$ cat config.mk
export PLATFORM = asap7
export DESIGN_NAME = multicycle_controller_flat
export DESIGN_NICKNAME = d
export VERILOG_FILES = /design/src/rtl/ctrl_pkg.sv /design/src/rtl/multicycle_controller_if.sv /design/src/rtl/alu_op_decode.sv /design/src/rtl/multicycle_controller.sv /design/src/flat_wrapper.sv
export SDC_FILE = /design/constraint.sdc
export NUM_CORES = 1
export LEC_CHECK = 0
export CAP_MARGIN = 20
export CORE_UTILIZATION = 35
export CORNER = TC
export CTS_CLUSTER_SIZE = 20
export DETAILED_ROUTE_END_ITERATION = 10
export DONT_BUFFER_PORTS = 1
export SLEW_MARGIN = 20
export SYNTH_ARGS = -nofsm -noshare
export SYNTH_HDL_FRONTEND = slang
export SYNTH_SLANG_ARGS = --single-unit
export TNS_END_PERCENT = 30
$ cat constraint.sdc
# times in ps, capacitances in fF
create_clock -name clk -period 710 [get_ports clk]
set_input_delay 71 -clock clk [delete_from_list [all_inputs] [get_ports clk]]
set_output_delay 71 -clock clk [all_outputs]
set_load 2 [all_outputs]
$ cat src/rtl/ctrl_pkg.sv
// Shared encodings for the multi-cycle MIPS-subset controller:
// opcodes, funct codes (which double as ALU operation codes),
// FSM states and PC source selects.
package ctrl_pkg;

    // Opcodes (IR[31:26])
    localparam logic [5:0] R_FORMAT = 6'b000000;
    localparam logic [5:0] J        = 6'b000010;
    localparam logic [5:0] BEQ      = 6'b000100;
    localparam logic [5:0] BNE      = 6'b000101;
    localparam logic [5:0] ADDI     = 6'b001000;
    localparam logic [5:0] SLTI     = 6'b001010;
    localparam logic [5:0] SLTIU    = 6'b001011;
    localparam logic [5:0] ANDI     = 6'b001100;
    localparam logic [5:0] ORI      = 6'b001101;
    localparam logic [5:0] XORI     = 6'b001110;
    localparam logic [5:0] LW       = 6'b100011;
    localparam logic [5:0] SW       = 6'b101011;

    // Funct codes (IR[5:0]), also used as ALU operation encodings
    localparam logic [5:0] F_ADD  = 6'b100000;
    localparam logic [5:0] F_SUB  = 6'b100010;
    localparam logic [5:0] F_AND  = 6'b100100;
    localparam logic [5:0] F_OR   = 6'b100101;
    localparam logic [5:0] F_XOR  = 6'b100110;
    localparam logic [5:0] F_SLT  = 6'b101010;
    localparam logic [5:0] F_SLTU = 6'b101011;

    // PC source select
    localparam logic [1:0] PCSRC_SEQ = 2'd0;
    localparam logic [1:0] PCSRC_BR  = 2'd1;
    localparam logic [1:0] PCSRC_JMP = 2'd2;

    typedef enum logic [2:0] {
        S_FETCH  = 3'd0,
        S_DECODE = 3'd1,
        S_EXEC   = 3'd2,
        S_MEM    = 3'd3,
        S_WB     = 3'd4,
        S_TRAP   = 3'd5
    } state_t;

    // Opcodes that proceed to EXEC (J is handled in DECODE)
    function automatic logic goes_to_exec(input logic [5:0] op);
        case (op)
            R_FORMAT, LW, SW, ADDI, ANDI, ORI, XORI,
            SLTI, SLTIU, BEQ, BNE: goes_to_exec = 1'b1;
            default:               goes_to_exec = 1'b0;
        endcase
    endfunction

endpackage

$ cat src/rtl/multicycle_controller_if.sv
// Control bus between the controller and the datapath: instruction
// fields and status in, per-state datapath controls out.
interface multicycle_controller_if #(
    parameter int ALUOP_W = 6
);
    logic [5:0]         opcode;
    logic [5:0]         funct;
    logic               mem_ready;
    logic               alu_zero;
    logic               PCWrite;
    logic [1:0]         PCSrc;
    logic               IorD;
    logic               IRWrite;
    logic               RegDst;
    logic               ALUsrc;
    logic [ALUOP_W-1:0] ALUop;
    logic               MemRead;
    logic               MemWrite;
    logic               MemtoReg;
    logic               RegWrite;
    logic               instr_done;
    logic               trap;
    logic               bus_err;

    modport master (
        input  opcode, funct, mem_ready, alu_zero,
        output PCWrite, PCSrc, IorD, IRWrite, RegDst, ALUsrc, ALUop,
               MemRead, MemWrite, MemtoReg, RegWrite, instr_done, trap, bus_err
    );

    modport slave (
        output opcode, funct, mem_ready, alu_zero,
        input  PCWrite, PCSrc, IorD, IRWrite, RegDst, ALUsrc, ALUop,
               MemRead, MemWrite, MemtoReg, RegWrite, instr_done, trap, bus_err
    );
endinterface

$ cat src/rtl/alu_op_decode.sv
// Maps (opcode, funct) to the ALU operation code. R-type passes funct
// through; memory ops add; immediates pick their ALU function;
// branches subtract for the equality compare.
module alu_op_decode
    import ctrl_pkg::*;
#(
    parameter int ALUOP_W = 6
) (
    input  logic [5:0]         opcode_i,
    input  logic [5:0]         funct_i,
    output logic [ALUOP_W-1:0] aluop_o
);
    logic [5:0] op6;

    // Opcode to ALU function lookup
    always_comb begin
        op6 = 6'd0;
        case (opcode_i)
            R_FORMAT:     op6 = funct_i;
            LW, SW, ADDI: op6 = F_ADD;
            ANDI:         op6 = F_AND;
            ORI:          op6 = F_OR;
            XORI:         op6 = F_XOR;
            SLTI:         op6 = F_SLT;
            SLTIU:        op6 = F_SLTU;
            BEQ, BNE:     op6 = F_SUB;
            default:      op6 = 6'd0;
        endcase
    end

    assign aluop_o = ALUOP_W'(op6);
endmodule

$ cat src/rtl/multicycle_controller.sv
// Multi-cycle control FSM: FETCH/DECODE/EXEC/MEM/WB with a memory-ready
// wait counter and timeout, branch/jump handling and a sticky trap state
// for illegal opcodes and bus errors.
module multicycle_controller
    import ctrl_pkg::*;
#(
    parameter int ALUOP_W     = 6,
    parameter int MEM_TIMEOUT = 16,
    parameter int TO_W        = 5
) (
    input  logic                   clk,
    input  logic                   reset_n,
    multicycle_controller_if.master bus
);
    state_t          state_q, state_d;
    logic [TO_W-1:0] cnt_q, cnt_d, cnt_inc;
    logic [5:0]      op_q, op_d, fn_q, fn_d;
    logic            trap_q, trap_d, berr_q, berr_d;
    logic            timeout;
    logic [ALUOP_W-1:0] dec_aluop;

    logic               pcw, iord, irw, regdst, alusrc, mr, mw, m2r, rw, done;
    logic [1:0]         pcsrc;
    logic [ALUOP_W-1:0] aluop;

    alu_op_decode #(.ALUOP_W(ALUOP_W)) u_alu_op_decode (
        .opcode_i (op_q),
        .funct_i  (fn_q),
        .aluop_o  (dec_aluop)
    );

    // Saturating increment so the counter cannot wrap with timeout disabled
    assign cnt_inc = (cnt_q == {TO_W{1'b1}}) ? cnt_q : cnt_q + 1'b1;
    assign timeout = (MEM_TIMEOUT != 0) && !bus.mem_ready &&
                     (cnt_q == TO_W'(MEM_TIMEOUT - 1));

    // State, wait counter, latched instruction fields and sticky flags
    always_ff @(posedge clk or negedge reset_n) begin
        if (!reset_n) begin
            state_q <= S_FETCH;
            cnt_q   <= '0;
            op_q    <= '0;
            fn_q    <= '0;
            trap_q  <= 1'b0;
            berr_q  <= 1'b0;
        end else begin
            state_q <= state_d;
            cnt_q   <= cnt_d;
            op_q    <= op_d;
            fn_q    <= fn_d;
            trap_q  <= trap_d;
            berr_q  <= berr_d;
        end
    end

    // Next-state and per-state control decode
    always_comb begin
        state_d = state_q;
        cnt_d   = '0;
        op_d    = op_q;
        fn_d    = fn_q;
        trap_d  = trap_q;
        berr_d  = berr_q;
        pcw     = 1'b0;
        pcsrc   = PCSRC_SEQ;
        iord    = 1'b0;
        irw     = 1'b0;
        regdst  = 1'b0;
        alusrc  = 1'b0;
        aluop   = '0;
        mr      = 1'b0;
        mw      = 1'b0;
        m2r     = 1'b0;
        rw      = 1'b0;
        done    = 1'b0;
        case (state_q)
            S_FETCH: begin
                mr = 1'b1;
                if (bus.mem_ready) begin
                    irw     = 1'b1;
                    pcw     = 1'b1;
                    state_d = S_DECODE;
                end else begin
                    cnt_d = cnt_inc;
                    if (timeout) begin
                        state_d = S_TRAP;
                        trap_d  = 1'b1;
                        berr_d  = 1'b1;
                    end
                end
            end
            S_DECODE: begin
                op_d = bus.opcode;
                fn_d = bus.funct;
                if (bus.opcode == J) begin
                    pcw     = 1'b1;
                    pcsrc   = PCSRC_JMP;
                    done    = 1'b1;
                    state_d = S_FETCH;
                end else if (goes_to_exec(bus.opcode)) begin
                    state_d = S_EXEC;
                end else begin
                    state_d = S_TRAP;
                    trap_d  = 1'b1;
                end
            end
            S_EXEC: begin
                aluop = dec_aluop;
                case (op_q)
                    R_FORMAT: state_d = S_WB;
                    LW, SW: begin
                        alusrc  = 1'b1;
                        state_d = S_MEM;
                    end
                    BEQ, BNE: begin
                        pcw     = (op_q == BEQ) ? bus.alu_zero : !bus.alu_zero;
                        pcsrc   = PCSRC_BR;
                        done    = 1'b1;
                        state_d = S_FETCH;
                    end
                    default: begin
                        alusrc  = 1'b1;
                        state_d = S_WB;
                    end
                endcase
            end
            S_MEM: begin
                iord   = 1'b1;
                alusrc = 1'b1;
                aluop  = dec_aluop;
                mr     = (op_q == LW);
                mw     = (op_q == SW);
                if (bus.mem_ready) begin
                    if (op_q == LW) begin
                        state_d = S_WB;
                    end else begin
                        done    = 1'b1;
                        state_d = S_FETCH;
                    end
                end else begin
                    cnt_d = cnt_inc;
                    if (timeout) begin
                        state_d = S_TRAP;
                        trap_d  = 1'b1;
                        berr_d  = 1'b1;
                    end
                end
            end
            S_WB: begin
                rw      = 1'b1;
                done    = 1'b1;
                state_d = S_FETCH;
                if (op_q == R_FORMAT) begin
                    regdst = 1'b1;
                end else if (op_q == LW) begin
                    m2r = 1'b1;
                end else begin
                    alusrc = 1'b1;
                    aluop  = dec_aluop;
                end
            end
            S_TRAP:  state_d = S_TRAP;
            default: state_d = S_FETCH;
        endcase
    end

    // Controls (including memory requests) drop asynchronously with reset
    assign bus.PCWrite    = reset_n & pcw;
    assign bus.PCSrc      = reset_n ? pcsrc : PCSRC_SEQ;
    assign bus.IorD       = reset_n & iord;
    assign bus.IRWrite    = reset_n & irw;
    assign bus.RegDst     = reset_n & regdst;
    assign bus.ALUsrc     = reset_n & alusrc;
    assign bus.ALUop      = reset_n ? aluop : '0;
    assign bus.MemRead    = reset_n & mr;
    assign bus.MemWrite   = reset_n & mw;
    assign bus.MemtoReg   = reset_n & m2r;
    assign bus.RegWrite   = reset_n & rw;
    assign bus.instr_done = reset_n & done;
    assign bus.trap       = reset_n & trap_q;
    assign bus.bus_err    = reset_n & berr_q;
endmodule

$ cat src/flat_wrapper.sv
// flat-port wrapper written by rule: the top's interface ports become plain ports
module multicycle_controller_flat import ctrl_pkg::*;
#(
    parameter int ALUOP_W     = 6,
    parameter int MEM_TIMEOUT = 16,
    parameter int TO_W        = 5
)
  (clk, reset_n, bus_opcode, bus_funct, bus_mem_ready, bus_alu_zero, bus_PCWrite, bus_PCSrc, bus_IorD, bus_IRWrite, bus_RegDst, bus_ALUsrc, bus_ALUop, bus_MemRead, bus_MemWrite, bus_MemtoReg, bus_RegWrite, bus_instr_done, bus_trap, bus_bus_err);
  multicycle_controller_if #(.ALUOP_W(ALUOP_W)) bus_i ();
  input  logic clk;
  input  logic reset_n;
  input wire logic [$bits(bus_i.opcode)-1:0] bus_opcode;
  input wire logic [$bits(bus_i.funct)-1:0] bus_funct;
  input wire logic [$bits(bus_i.mem_ready)-1:0] bus_mem_ready;
  input wire logic [$bits(bus_i.alu_zero)-1:0] bus_alu_zero;
  output wire logic [$bits(bus_i.PCWrite)-1:0] bus_PCWrite;
  output wire logic [$bits(bus_i.PCSrc)-1:0] bus_PCSrc;
  output wire logic [$bits(bus_i.IorD)-1:0] bus_IorD;
  output wire logic [$bits(bus_i.IRWrite)-1:0] bus_IRWrite;
  output wire logic [$bits(bus_i.RegDst)-1:0] bus_RegDst;
  output wire logic [$bits(bus_i.ALUsrc)-1:0] bus_ALUsrc;
  output wire logic [$bits(bus_i.ALUop)-1:0] bus_ALUop;
  output wire logic [$bits(bus_i.MemRead)-1:0] bus_MemRead;
  output wire logic [$bits(bus_i.MemWrite)-1:0] bus_MemWrite;
  output wire logic [$bits(bus_i.MemtoReg)-1:0] bus_MemtoReg;
  output wire logic [$bits(bus_i.RegWrite)-1:0] bus_RegWrite;
  output wire logic [$bits(bus_i.instr_done)-1:0] bus_instr_done;
  output wire logic [$bits(bus_i.trap)-1:0] bus_trap;
  output wire logic [$bits(bus_i.bus_err)-1:0] bus_bus_err;
  assign bus_i.opcode = bus_opcode;
  assign bus_i.funct = bus_funct;
  assign bus_i.mem_ready = bus_mem_ready;
  assign bus_i.alu_zero = bus_alu_zero;
  assign bus_PCWrite = bus_i.PCWrite;
  assign bus_PCSrc = bus_i.PCSrc;
  assign bus_IorD = bus_i.IorD;
  assign bus_IRWrite = bus_i.IRWrite;
  assign bus_RegDst = bus_i.RegDst;
  assign bus_ALUsrc = bus_i.ALUsrc;
  assign bus_ALUop = bus_i.ALUop;
  assign bus_MemRead = bus_i.MemRead;
  assign bus_MemWrite = bus_i.MemWrite;
  assign bus_MemtoReg = bus_i.MemtoReg;
  assign bus_RegWrite = bus_i.RegWrite;
  assign bus_instr_done = bus_i.instr_done;
  assign bus_trap = bus_i.trap;
  assign bus_bus_err = bus_i.bus_err;
  multicycle_controller #(.ALUOP_W(ALUOP_W), .MEM_TIMEOUT(MEM_TIMEOUT), .TO_W(TO_W)) u_core (.clk(clk), .reset_n(reset_n), .bus(bus_i));
endmodule
==> flow_metrics.tcl, run 1 <==
set metrics [dict create \
    nFillCells 352 \
    fp-row-count 30 \
    htreeDepth 1 \
    ant_nets 0 \
    clkTransAtPathRegs_ps 42 \
    final_area_sq_um 25.4 \
    routed_wl_um 496 \
    synth.avg_cell_area_sq_um 0.127 \
    cts_tree "built" \
    critPathMaxFanout 27 \
    regArea_sq_um 8.34 \
    r2r_end "u_core.trap_q$_DFFE_PN0P_" \
    boundaryPins 36 \
    synth-seq-cells 22 \
    clock-sinks 22 \
    rr_worst_depth 4 \
    crit_chain "INVx1, AND3x1, AND3x1, OR3x2" \
    synthCells 187 \
    drive_gt1_share_pct 19.5 \
    die_h_um 10.2 \
    drt_iter0_markers 40 \
    cp_common_cell "AND3x1" \
    min-delay-path-class "primary input to flip-flop" \
    regToRegStartpoint "u_core.state_q[0]$_DFF_PN0_" \
    ys_warn_count 1 \
    power_density_nw_per_um2 1750 \
    placed_cell_area_sq_um 25.0 \
    cp_slowest_cell "AND3x1" \
    cts_made_buffers 3 \
    netlist_area_sq_um 23.7 \
    cp_slowest_stage_delay_ps 118 \
    track_usage_pct 5.97 \
    setup_violations 0 \
    arrival_ps 374 \
    endpoint_kind "output pin" \
    start_util_pct 35.9 \
    synthTopCellsByArea "DFFASRHQNx1 (35%), AO21x1 (7.4%), NOR2x1 (6.3%)" \
    slew_viol_final 0 \
    cts-root-buf "BUFx2" \
    grt_max_degree 28 \
    startpoint_type "flip-flop" \
    outcome "finished clean" \
    layout_min_cycle_time_ps 445 \
    clk_path_buf_depth 2 \
    synth_ff_type "DFFASRHQNx1" \
    fmax_ghz 2.25 \
    io_buffer_count 0 \
    hold_start "bus_funct[1]" \
    synth_area_leader_cell "DFFASRHQNx1" \
    grt_pass1_wl_um 771 \
    min_to "u_core.fn_q[1]$_DFFE_PN0P_" \
    relSlewSlack_pct 30.3 \
    synthTopCellsByCount "INVx1 (26), DFFASRHQNx1 (22), AO21x1 (20), NOR2x1 (17), AND3x1 (14)" \
    min_path_cells 1 \
    num_vias 1721 \
    postSynth.asyncResetShare_pct 100 \
    netlist.area_leader.share_pct 35.2 \
    clkLatencyLatePin_ps 50 \
    area_growth_pct 7.39 \
    finalCritPeriodShare_pct 62.6 \
    max_slew.worst_pin.slew_ps 223 \
    crit_start "u_core.state_q[0]$_DFF_PN0_" \
    cts_setup_buffers 0 \
    die-area_sq_um 105 \
    yosysMostFrequentCell "INVx1" \
    core-area_sq_um 66.0 \
    yosysSeqAreaShare_pct 35.2 \
    fin_skew_ps 5.81 \
    diodes 0 \
    dieWidth_um 10.2 \
    synth.distinct_cells 37 \
    firstDrtPassIters 2 \
    drc_errors 0 \
    rsz0062_at_grt "false" \
    hold_viol_final 0 \
    setup.reg_to_reg.worst_slack_ps 391 \
    grt_pass1_vias 1586 \
    power_leakage_uw 0.0198 \
    setup_tns_ps 0 \
    fin_nets 217 \
    path_class "flip-flop to output pin" \
    wl_per_cell_um 1.91 \
    place.gp.congestion 0.561 \
    max_cap_viol_count 0 \
    hpwlAfterDp_um 367 \
    cp.required_ps 639 \
    multiInputGateArea_sq_um 12.8 \
    ir_worst_vdd_v 0.000478 \
    grt_overflow 0 \
    viasPerCell 6.62 \
]
[power breakdown]
part,internal (uW),switching (uW),total (uW)
Clock,9.10,11.9,21.0
Combinational,0.781,2.24,3.04
Sequential,20.4,0,20.4
[layout by cell type (no fill, tap or decap), drive strengths merged, types with 3 or more instances in the layout]
cell,n
NAND2,6
AO32,7
TIEHI,22
AO21,20
BUF,5
OR4,5
OA21,4
AND4,4
DFFASRHQN,22
OR3,6
AO221,3
NOR2,17
INV,26
AND3,15
AND2,17
OA211,4
[how the worst max path moves through the flow]
stage,slack (ps),to
floorplan,407,bus_ALUop[1]
global placement,326,bus_PCWrite
detailed placement,324,bus_PCWrite
CTS,262,bus_PCWrite
global route,249,bus_PCWrite
finish,265,bus_PCWrite
[routing by layer]
layer | vias up | track usage, % | wire length [um]
M1 | 651 | - | -
M2 | 948 | 15.0 | 217
M3 | 108 | 10.3 | 205
M4 | 14 | 2.32 | 54
M5 | 0 | 1.71 | 18
M6 | 0 | 0 | 0
M7 | - | 0 | 0
[stage by stage]
step	util, %	std cells	power [uW]	hold slack (ps)	setup slack [ps]
after floorplan	-	208	23.7	49.8	407
after global placement	37.8	255	23.5	50.4	326
after detailed placement	37.8	255	23.5	50.3	324
after CTS	38.5	260	44.7	15.4	262
after global routing	38.5	260	45.9	12.8	249
final	38.5	260	44.5	15.6	265
[sequential cells by signal, indices dropped and copies added (netlist names)]
signal,flops
u_core.cnt_q,5
u_core.fn_q,6
u_core.op_q,6
u_core.berr_q,1
u_core.state_q,3
u_core.trap_q,1
[worst max-delay path, delay by kind of cell (launching register included)]
family	cells	cell delay (ps)
and+or+nand+nor	3	204
DFF	1	93
buffers and inverters	1	26
[cell type report]
cell class,count,area share [%]
flip-flops and latches,22,32.8
repair buffers,1,0.287
tie cells,22,3.78
multi-input cells,125,50.2
inverters,26,4.47
clock buffers,4,1.55
well taps,60,6.88
[cell families after synthesis]
family / Yosys count / synth area share, %
simple gates: 76 / 30.7
compound gates: 47 / 21.9
buf+inv: 39 / 10.7
flops: 22 / 35.2
xor+xnor: 2 / 1.35
other cells: 1 / 0.185
[repair_timing]
item                       CTS  global route
gates resized for setup      0             0
hold endpoints to repair    22             0
hold buffers                 1             0
setup endpoints to repair    0             0
(Power assumes the default switching activity.)
==> inputs of run 2 (changes only) <==
--- a/config.mk
+++ b/config.mk
@@ -5,6 +5,7 @@
 export SDC_FILE = /design/constraint.sdc
 export NUM_CORES = 1
 export LEC_CHECK = 0
+export ABC_AREA = 1
 export CAP_MARGIN = 20
 export CORE_UTILIZATION = 35
 export CORNER = TC
==> constraint.sdc (replaced) <==
# times in ps, capacitances in fF
create_clock -name clk -period 430 [get_ports clk]
set_input_delay 43 -clock clk [delete_from_list [all_inputs] [get_ports clk]]
set_output_delay 43 -clock clk [all_outputs]
set_load 2 [all_outputs]
==> flow_metrics.tcl, run 2 <==
set metrics [dict create \
    fin_nets 254 \
    cts-resized-gates 0 \
    die_h_um 10.8 \
    setup_violations 0 \
    cts-root-buf "BUFx2" \
    max_slew.worst_pin.slew_ps 96.8 \
    multiInputGateArea_sq_um 15.6 \
    netlist_area_sq_um 26.9 \
    grt_max_degree 26 \
    rsz0062_at_grt "false" \
    swShare_pct 50.5 \
    drt_iter0_markers 39 \
    boundaryPins 36 \
    ys_warn_count 1 \
    synth.avg_cell_area_sq_um 0.129 \
    final_area_sq_um 29.7 \
    arrival_ps 301 \
    path_class "flip-flop to output pin" \
    firstDrtPassIters 3 \
    clkTransAtPathRegs_ps 37 \
    synth-seq-cells 22 \
    grt_pass1_vias 1613 \
    grt_pass1_wl_um 767 \
    cp.required_ps 387 \
    hold_viol_final 0 \
    netlist.area_leader.share_pct 31.0 \
    final_cells 301 \
    comb_power_share_pct 55.6 \
    synth_ff_type "DFFASRHQNx1" \
    synth.distinct_cells 32 \
    finalCritPeriodShare_pct 80.0 \
    top_regs "u_core.fn_q: 6 flops, u_core.op_q: 6 flops, u_core.cnt_q: 5 flops" \
    viasPerCell 5.54 \
    core-area_sq_um 75.1 \
    relSlewSlack_pct 69.7 \
    ant_nets 0 \
    critPathMaxFanout 7 \
    yosysSeqAreaShare_pct 31.0 \
    min-delay-path-class "primary input to asynchronous set/reset pin" \
    dieWidth_um 10.8 \
    placed_cell_area_sq_um 28.4 \
    routed_wl_um 473 \
    synthTopCellsByCount "NOR2x1 (35), DFFASRHQNx1 (22), NAND2x1 (21), INVx1 (19), AO21x1 (16)" \
    fin_skew_ps 4.89 \
    outcome "finished clean" \
    die-area_sq_um 116 \
    postSynth.asyncResetShare_pct 100 \
    clock-sinks 22 \
    layout_common_cells "NOR2x1 (35), DFFASRHQNx1 (22), TIEHIx1 (22)" \
    drive_gt1_share_pct 22.8 \
    fmax_ghz 2.91 \
    max_cap_viol_count 0 \
    drc_errors 0 \
    place.gp.congestion 0.552 \
    area_growth_pct 10.5 \
    dp.cells 284 \
    hpwlAfterDp_um 385 \
    htreeDepth 1 \
    p_sw_uw 176 \
    clk_path_buf_depth 2 \
    slew_viol_final 0 \
    io_buffer_count 0 \
    synthCells 208 \
    track_usage_pct 5.24 \
    startpoint_type "flip-flop" \
    cts_tree "built" \
    clkLatencyLatePin_ps 48 \
    p_int_uw 172 \
    diodes 0 \
    cts_made_buffers 3 \
    ir_worst_vdd_v 0.00253 \
    endpoint_kind "output pin" \
    power_leakage_uw 0.0190 \
    synthTopCellsByArea "DFFASRHQNx1 (31%), NOR2x1 (11%), NAND2x1 (6.8%)" \
    num_vias 1668 \
    grt_overflow 0 \
    start_util_pct 35.8 \
    synth_area_leader_cell "DFFASRHQNx1" \
    cts_setup_buffers 0 \
    layout_min_cycle_time_ps 344 \
    p_clk_share_pct 9.4 \
    final_common_cell "NOR2x1" \
    fin_util_pct 39.5 \
    setup_tns_ps 0 \
    seq_power_share_pct 35.0 \
    power_density_nw_per_um2 11700 \
    wl_per_cell_um 1.57 \
    nFillCells 420 \
    yosysMostFrequentCell "NOR2x1" \
    fp-row-count 32 \
    regArea_sq_um 8.34 \
    hold_buffers 13 \
]
## run 2: cell count changes in the layout (fill, tap and decap cells not counted), moves of 5 or more
| cell | change |
|---|---|
| OAI21x1 | +10 |
| INVx1 | -7 |
| NOR2x1 | +18 |
| AND2x2 | -9 |
| INVx2 | +5 |
| AO32x1 | -6 |
| BUFx2 | +12 |
| OR4x1 | -5 |
| NAND2x2 | +5 |
| NAND2x1 | +16 |
| INVx3 | +5 |
| AOI21x1 | +9 |
## run 2: final cells by class
type | count | area share (%)
clock buffers | 4 | 1.33
inverters | 29 | 5.01
multi-input cells | 146 | 52.6
flip-flops and latches | 22 | 28.1
well taps | 64 | 6.28
tie cells | 22 | 3.24
repair buffers | 14 | 3.49
## run 2: final timing paths
check                                            start                           to  slack (ps)  cells after the start
min                                            reset_n   u_core.fn_q[2]$_DFFE_PN0P_        0.09                      1
max in group asynchronous                      reset_n  u_core.state_q[0]$_DFF_PN0_         402                      1
max reg2reg                u_core.state_q[0]$_DFF_PN0_  u_core.state_q[0]$_DFF_PN0_         143                      7
min reg2reg                  u_core.berr_q$_DFFE_PN0P_    u_core.berr_q$_DFFE_PN0P_          56                      1
max                         u_core.op_q[4]$_DFFE_PN0P_                 bus_ALUop[3]          86                      5
min in group clk                         bus_mem_ready  u_core.state_q[1]$_DFF_PN0_           4                      3
## run 2: per-stage QoR
stage               setup WS (ps)  power [uW]  hold WS (ps)
floorplan                     176         323          21.8
global placement              148         313          22.4
detailed placement            145         314          22.4
global route                 70.8         364       0.00669
CTS                          84.5         350          2.36
finish                       86.1         347        0.0891
## run 2: per-layer routing
metal,global-route usage [%],vias to the layer above,wire length [um]
M7,0,-,0
M6,0,0,0
M5,1.64,0,17
M4,1.22,16,44
M3,9.38,65,206
M2,13.5,889,205
M1,-,698,-
## run 2: cells by family (layout without fill, tap and decap cells)
logic type                after synthesis  in the layout  share of synthesized area (%)
and+or+nand+nor                        98             98                           38.4
AOI/OAI and AO/OA                      45             45                           17.9
buffers and inverters                  39             47                           10.7
DFF                                    22             22                           31.0
xor gates and xnor gates                3              3                           1.79
other                                   1             22                          0.163
## run 2: power groups by stage
stage	Clock, uW	Sequential (uW)	Combinational, uW
5_1_grt	35.1	124	205
3_3_place_gp	0	123	190
2_1_floorplan	0	103	220
6_report	32.6	122	193
3_5_place_dp	0	123	191
4_1_cts	33.4	122	195
## run 2: critical path, cell delays in order, from the launching register on
cell and delay [ps]:
DFFASRHQNx1 102, NAND3x2 48, NOR3x2 31, OAI21x1 29, NAND2x2 20, AOI21x1 22
==> inputs of run 3 (changes only) <==
==> constraint.sdc (replaced) <==
# times in ps, capacitances in fF
create_clock -name clk -period 340 [get_ports clk]
set_input_delay 34 -clock clk [delete_from_list [all_inputs] [get_ports clk]]
set_output_delay 34 -clock clk [all_outputs]
set_load 2 [all_outputs]
==> flow_metrics.tcl, run 3 (synthesized netlist as in run 2, its figures left out) <==
set metrics [dict create \
    boundaryPins 36 \
    setup_violations 0 \
    htreeDepth 1 \
    cp.required_ps 306 \
    cp_slowest_stage_delay_ps 88 \
    num_vias 1830 \
    totalPowerFinal_uw 488 \
    max_slew.worst_pin.slew_ps 96.7 \
    power_leakage_uw 0.0215 \
    ir_worst_vdd_v 0.00382 \
    fp-row-count 32 \
    grt_pass1_vias 1705 \
    cp.buffers_inverters 2 \
    hold_viol_final 0 \
    p_clk_share_pct 8.4 \
    clk_path_buf_depth 2 \
    top_regs "u_core.fn_q: 6 flops, u_core.op_q: 6 flops, u_core.cnt_q: 5 flops" \
    track_usage_pct 5.34 \
    cts_made_buffers 3 \
    seq_power_share_pct 27.4 \
    io_buffer_count 0 \
    diodes 0 \
    die_h_um 10.8 \
    clkTransAtPathRegs_ps 35 \
    arrival_ps 281 \
    layout_min_cycle_time_ps 315 \
    comb_power_share_pct 64.2 \
    wl_per_cell_um 1.49 \
    power_density_nw_per_um2 15400 \
    cp_slowest_cell "DFFASRHQNx1" \
    swShare_pct 47.6 \
    viasPerCell 5.65 \
    core-area_sq_um 75.1 \
    startpoint_type "flip-flop" \
    firstDrtPassIters 2 \
    max_cap_viol_count 0 \
    cts-root-buf "BUFx2" \
    clkLatencyLatePin_ps 47 \
    final_common_cell "NOR2x1" \
    cts_tree "built" \
    cp_top_family "flip-flops" \
    drt_iter0_markers 31 \
    rsz0062_at_grt "false" \
    fmax_ghz 3.17 \
    place.gp.congestion 0.529 \
    pre_cts_slack_ps 62.4 \
    outcome "finished clean" \
    finalCritPeriodShare_pct 92.7 \
    fin_nets 277 \
    clock-sinks 22 \
    routed_wl_um 483 \
    drc_errors 0 \
    grt_overflow 0 \
    ant_nets 0 \
    p_int_uw 256 \
    endpoint_kind "output pin" \
    crit_chain "INVx2, AND3x1, INVx1, OR3x1, AOI21x1" \
    setup_tns_ps 0 \
    hpwlAfterDp_um 381 \
    slew_viol_final 0 \
    setup_ws_ps 25.0 \
    start_util_pct 35.8 \
    grt_max_degree 25 \
    min-delay-path-class "primary input to flip-flop" \
    critPathMaxFanout 5 \
    die-area_sq_um 116 \
    layout_common_cells "NOR2x1 (35), BUFx2 (30), DFFASRHQNx1 (22), TIEHIx1 (22), NAND2x1 (21)" \
    relSlewSlack_pct 69.8 \
    path_class "flip-flop to output pin" \
    drive_gt1_share_pct 29.6 \
    area_growth_pct 18.1 \
    fin_skew_ps 4.74 \
    grt_pass1_wl_um 795 \
    dieWidth_um 10.8 \
    p_sw_uw 232 \
]
## run 3: path summary, 6_finish.rpt
path | endpoint | start | depth (start not counted) | slack, ps
worst max-delay path | bus_PCWrite | u_core.state_q[1]$_DFF_PN0_ | 5 | 25
worst min-delay path | u_core.state_q[2]$_DFF_PN0_ | bus_mem_ready | 4 | 5
worst max register to register | u_core.fn_q[1]$_DFFE_PN0P_ | u_core.state_q[0]$_DFF_PN0_ | 6 | 69
worst min register to register | u_core.berr_q$_DFFE_PN0P_ | u_core.berr_q$_DFFE_PN0P_ | 1 | 55
max in group asynchronous | u_core.cnt_q[1]$_DFFE_PN0P_ | reset_n | 2 | 304
min in group asynchronous | u_core.op_q[3]$_DFFE_PN0P_ | reset_n | 2 | 11
## run 3: timing repair
action,4_1_cts,5_1_grt
setup endpoints to repair,0,5
gates resized for setup,0,0
endpoints found under the hold margin,35,5
setup buffers,0,9
hold buffers,22,5
## run 3: tightest hold or removal path: cells and delay by family
| family | cells | cell delay, ps |
|---|---|---|
| AOI/OAI and AO/OA | 1 | 8 |
| and+or+nand+nor | 3 | 29 |
## run 3: power groups by stage
stage          clock network (uW)  registers [uW]  logic, uW
6_report                     41.0             134        313
3_3_place_gp                    0             156        240
2_1_floorplan                   0             130        278
3_5_place_dp                    0             157        241
4_1_cts                      42.0             154        263
5_1_grt                      44.1             135        330
## run 3: area by class of cell
type                            count  area, sq um
Fill cell                         413         43.4
Multi-Input combinational cell    146         15.6
Sequential cell                    22         8.34
Timing Repair Buffer               37         3.08
Tap cell                           64         1.87
Inverter                           29         1.49
Tie cell                           22        0.962
Clock buffer                        4        0.394
## run 3: layer usage
| metal | vias up | wire length [um] | share of wire, % | track usage, % |
|---|---|---|---|---|
| M1 | 744 | - | - | - |
| M2 | 977 | 218 | 45 | 13.6 |
| M3 | 95 | 215 | 45 | 9.99 |
| M6 | 0 | 0 | 0 | 0 |
| M7 | - | 0 | 0 | 0 |
| M4 | 14 | 37 | 7.7 | 1.33 |
| M5 | 0 | 11 | 2.3 | 1.12 |
## run 3: through the flow
stage | utilization (%) | cells | instance area, sq um | hold WS (ps)
3_5_place_dp | 37.8 | 284 | 28.4 | 13.4
4_1_cts | 40.4 | 310 | 30.4 | 0.119
6_report | 42.3 | 324 | 31.7 | 5.04
3_3_place_gp | 37.8 | 284 | 28.4 | 13.5
5_1_grt | 42.3 | 324 | 31.7 | 2.14
2_1_floorplan | - | 229 | 27.8 | 12.8
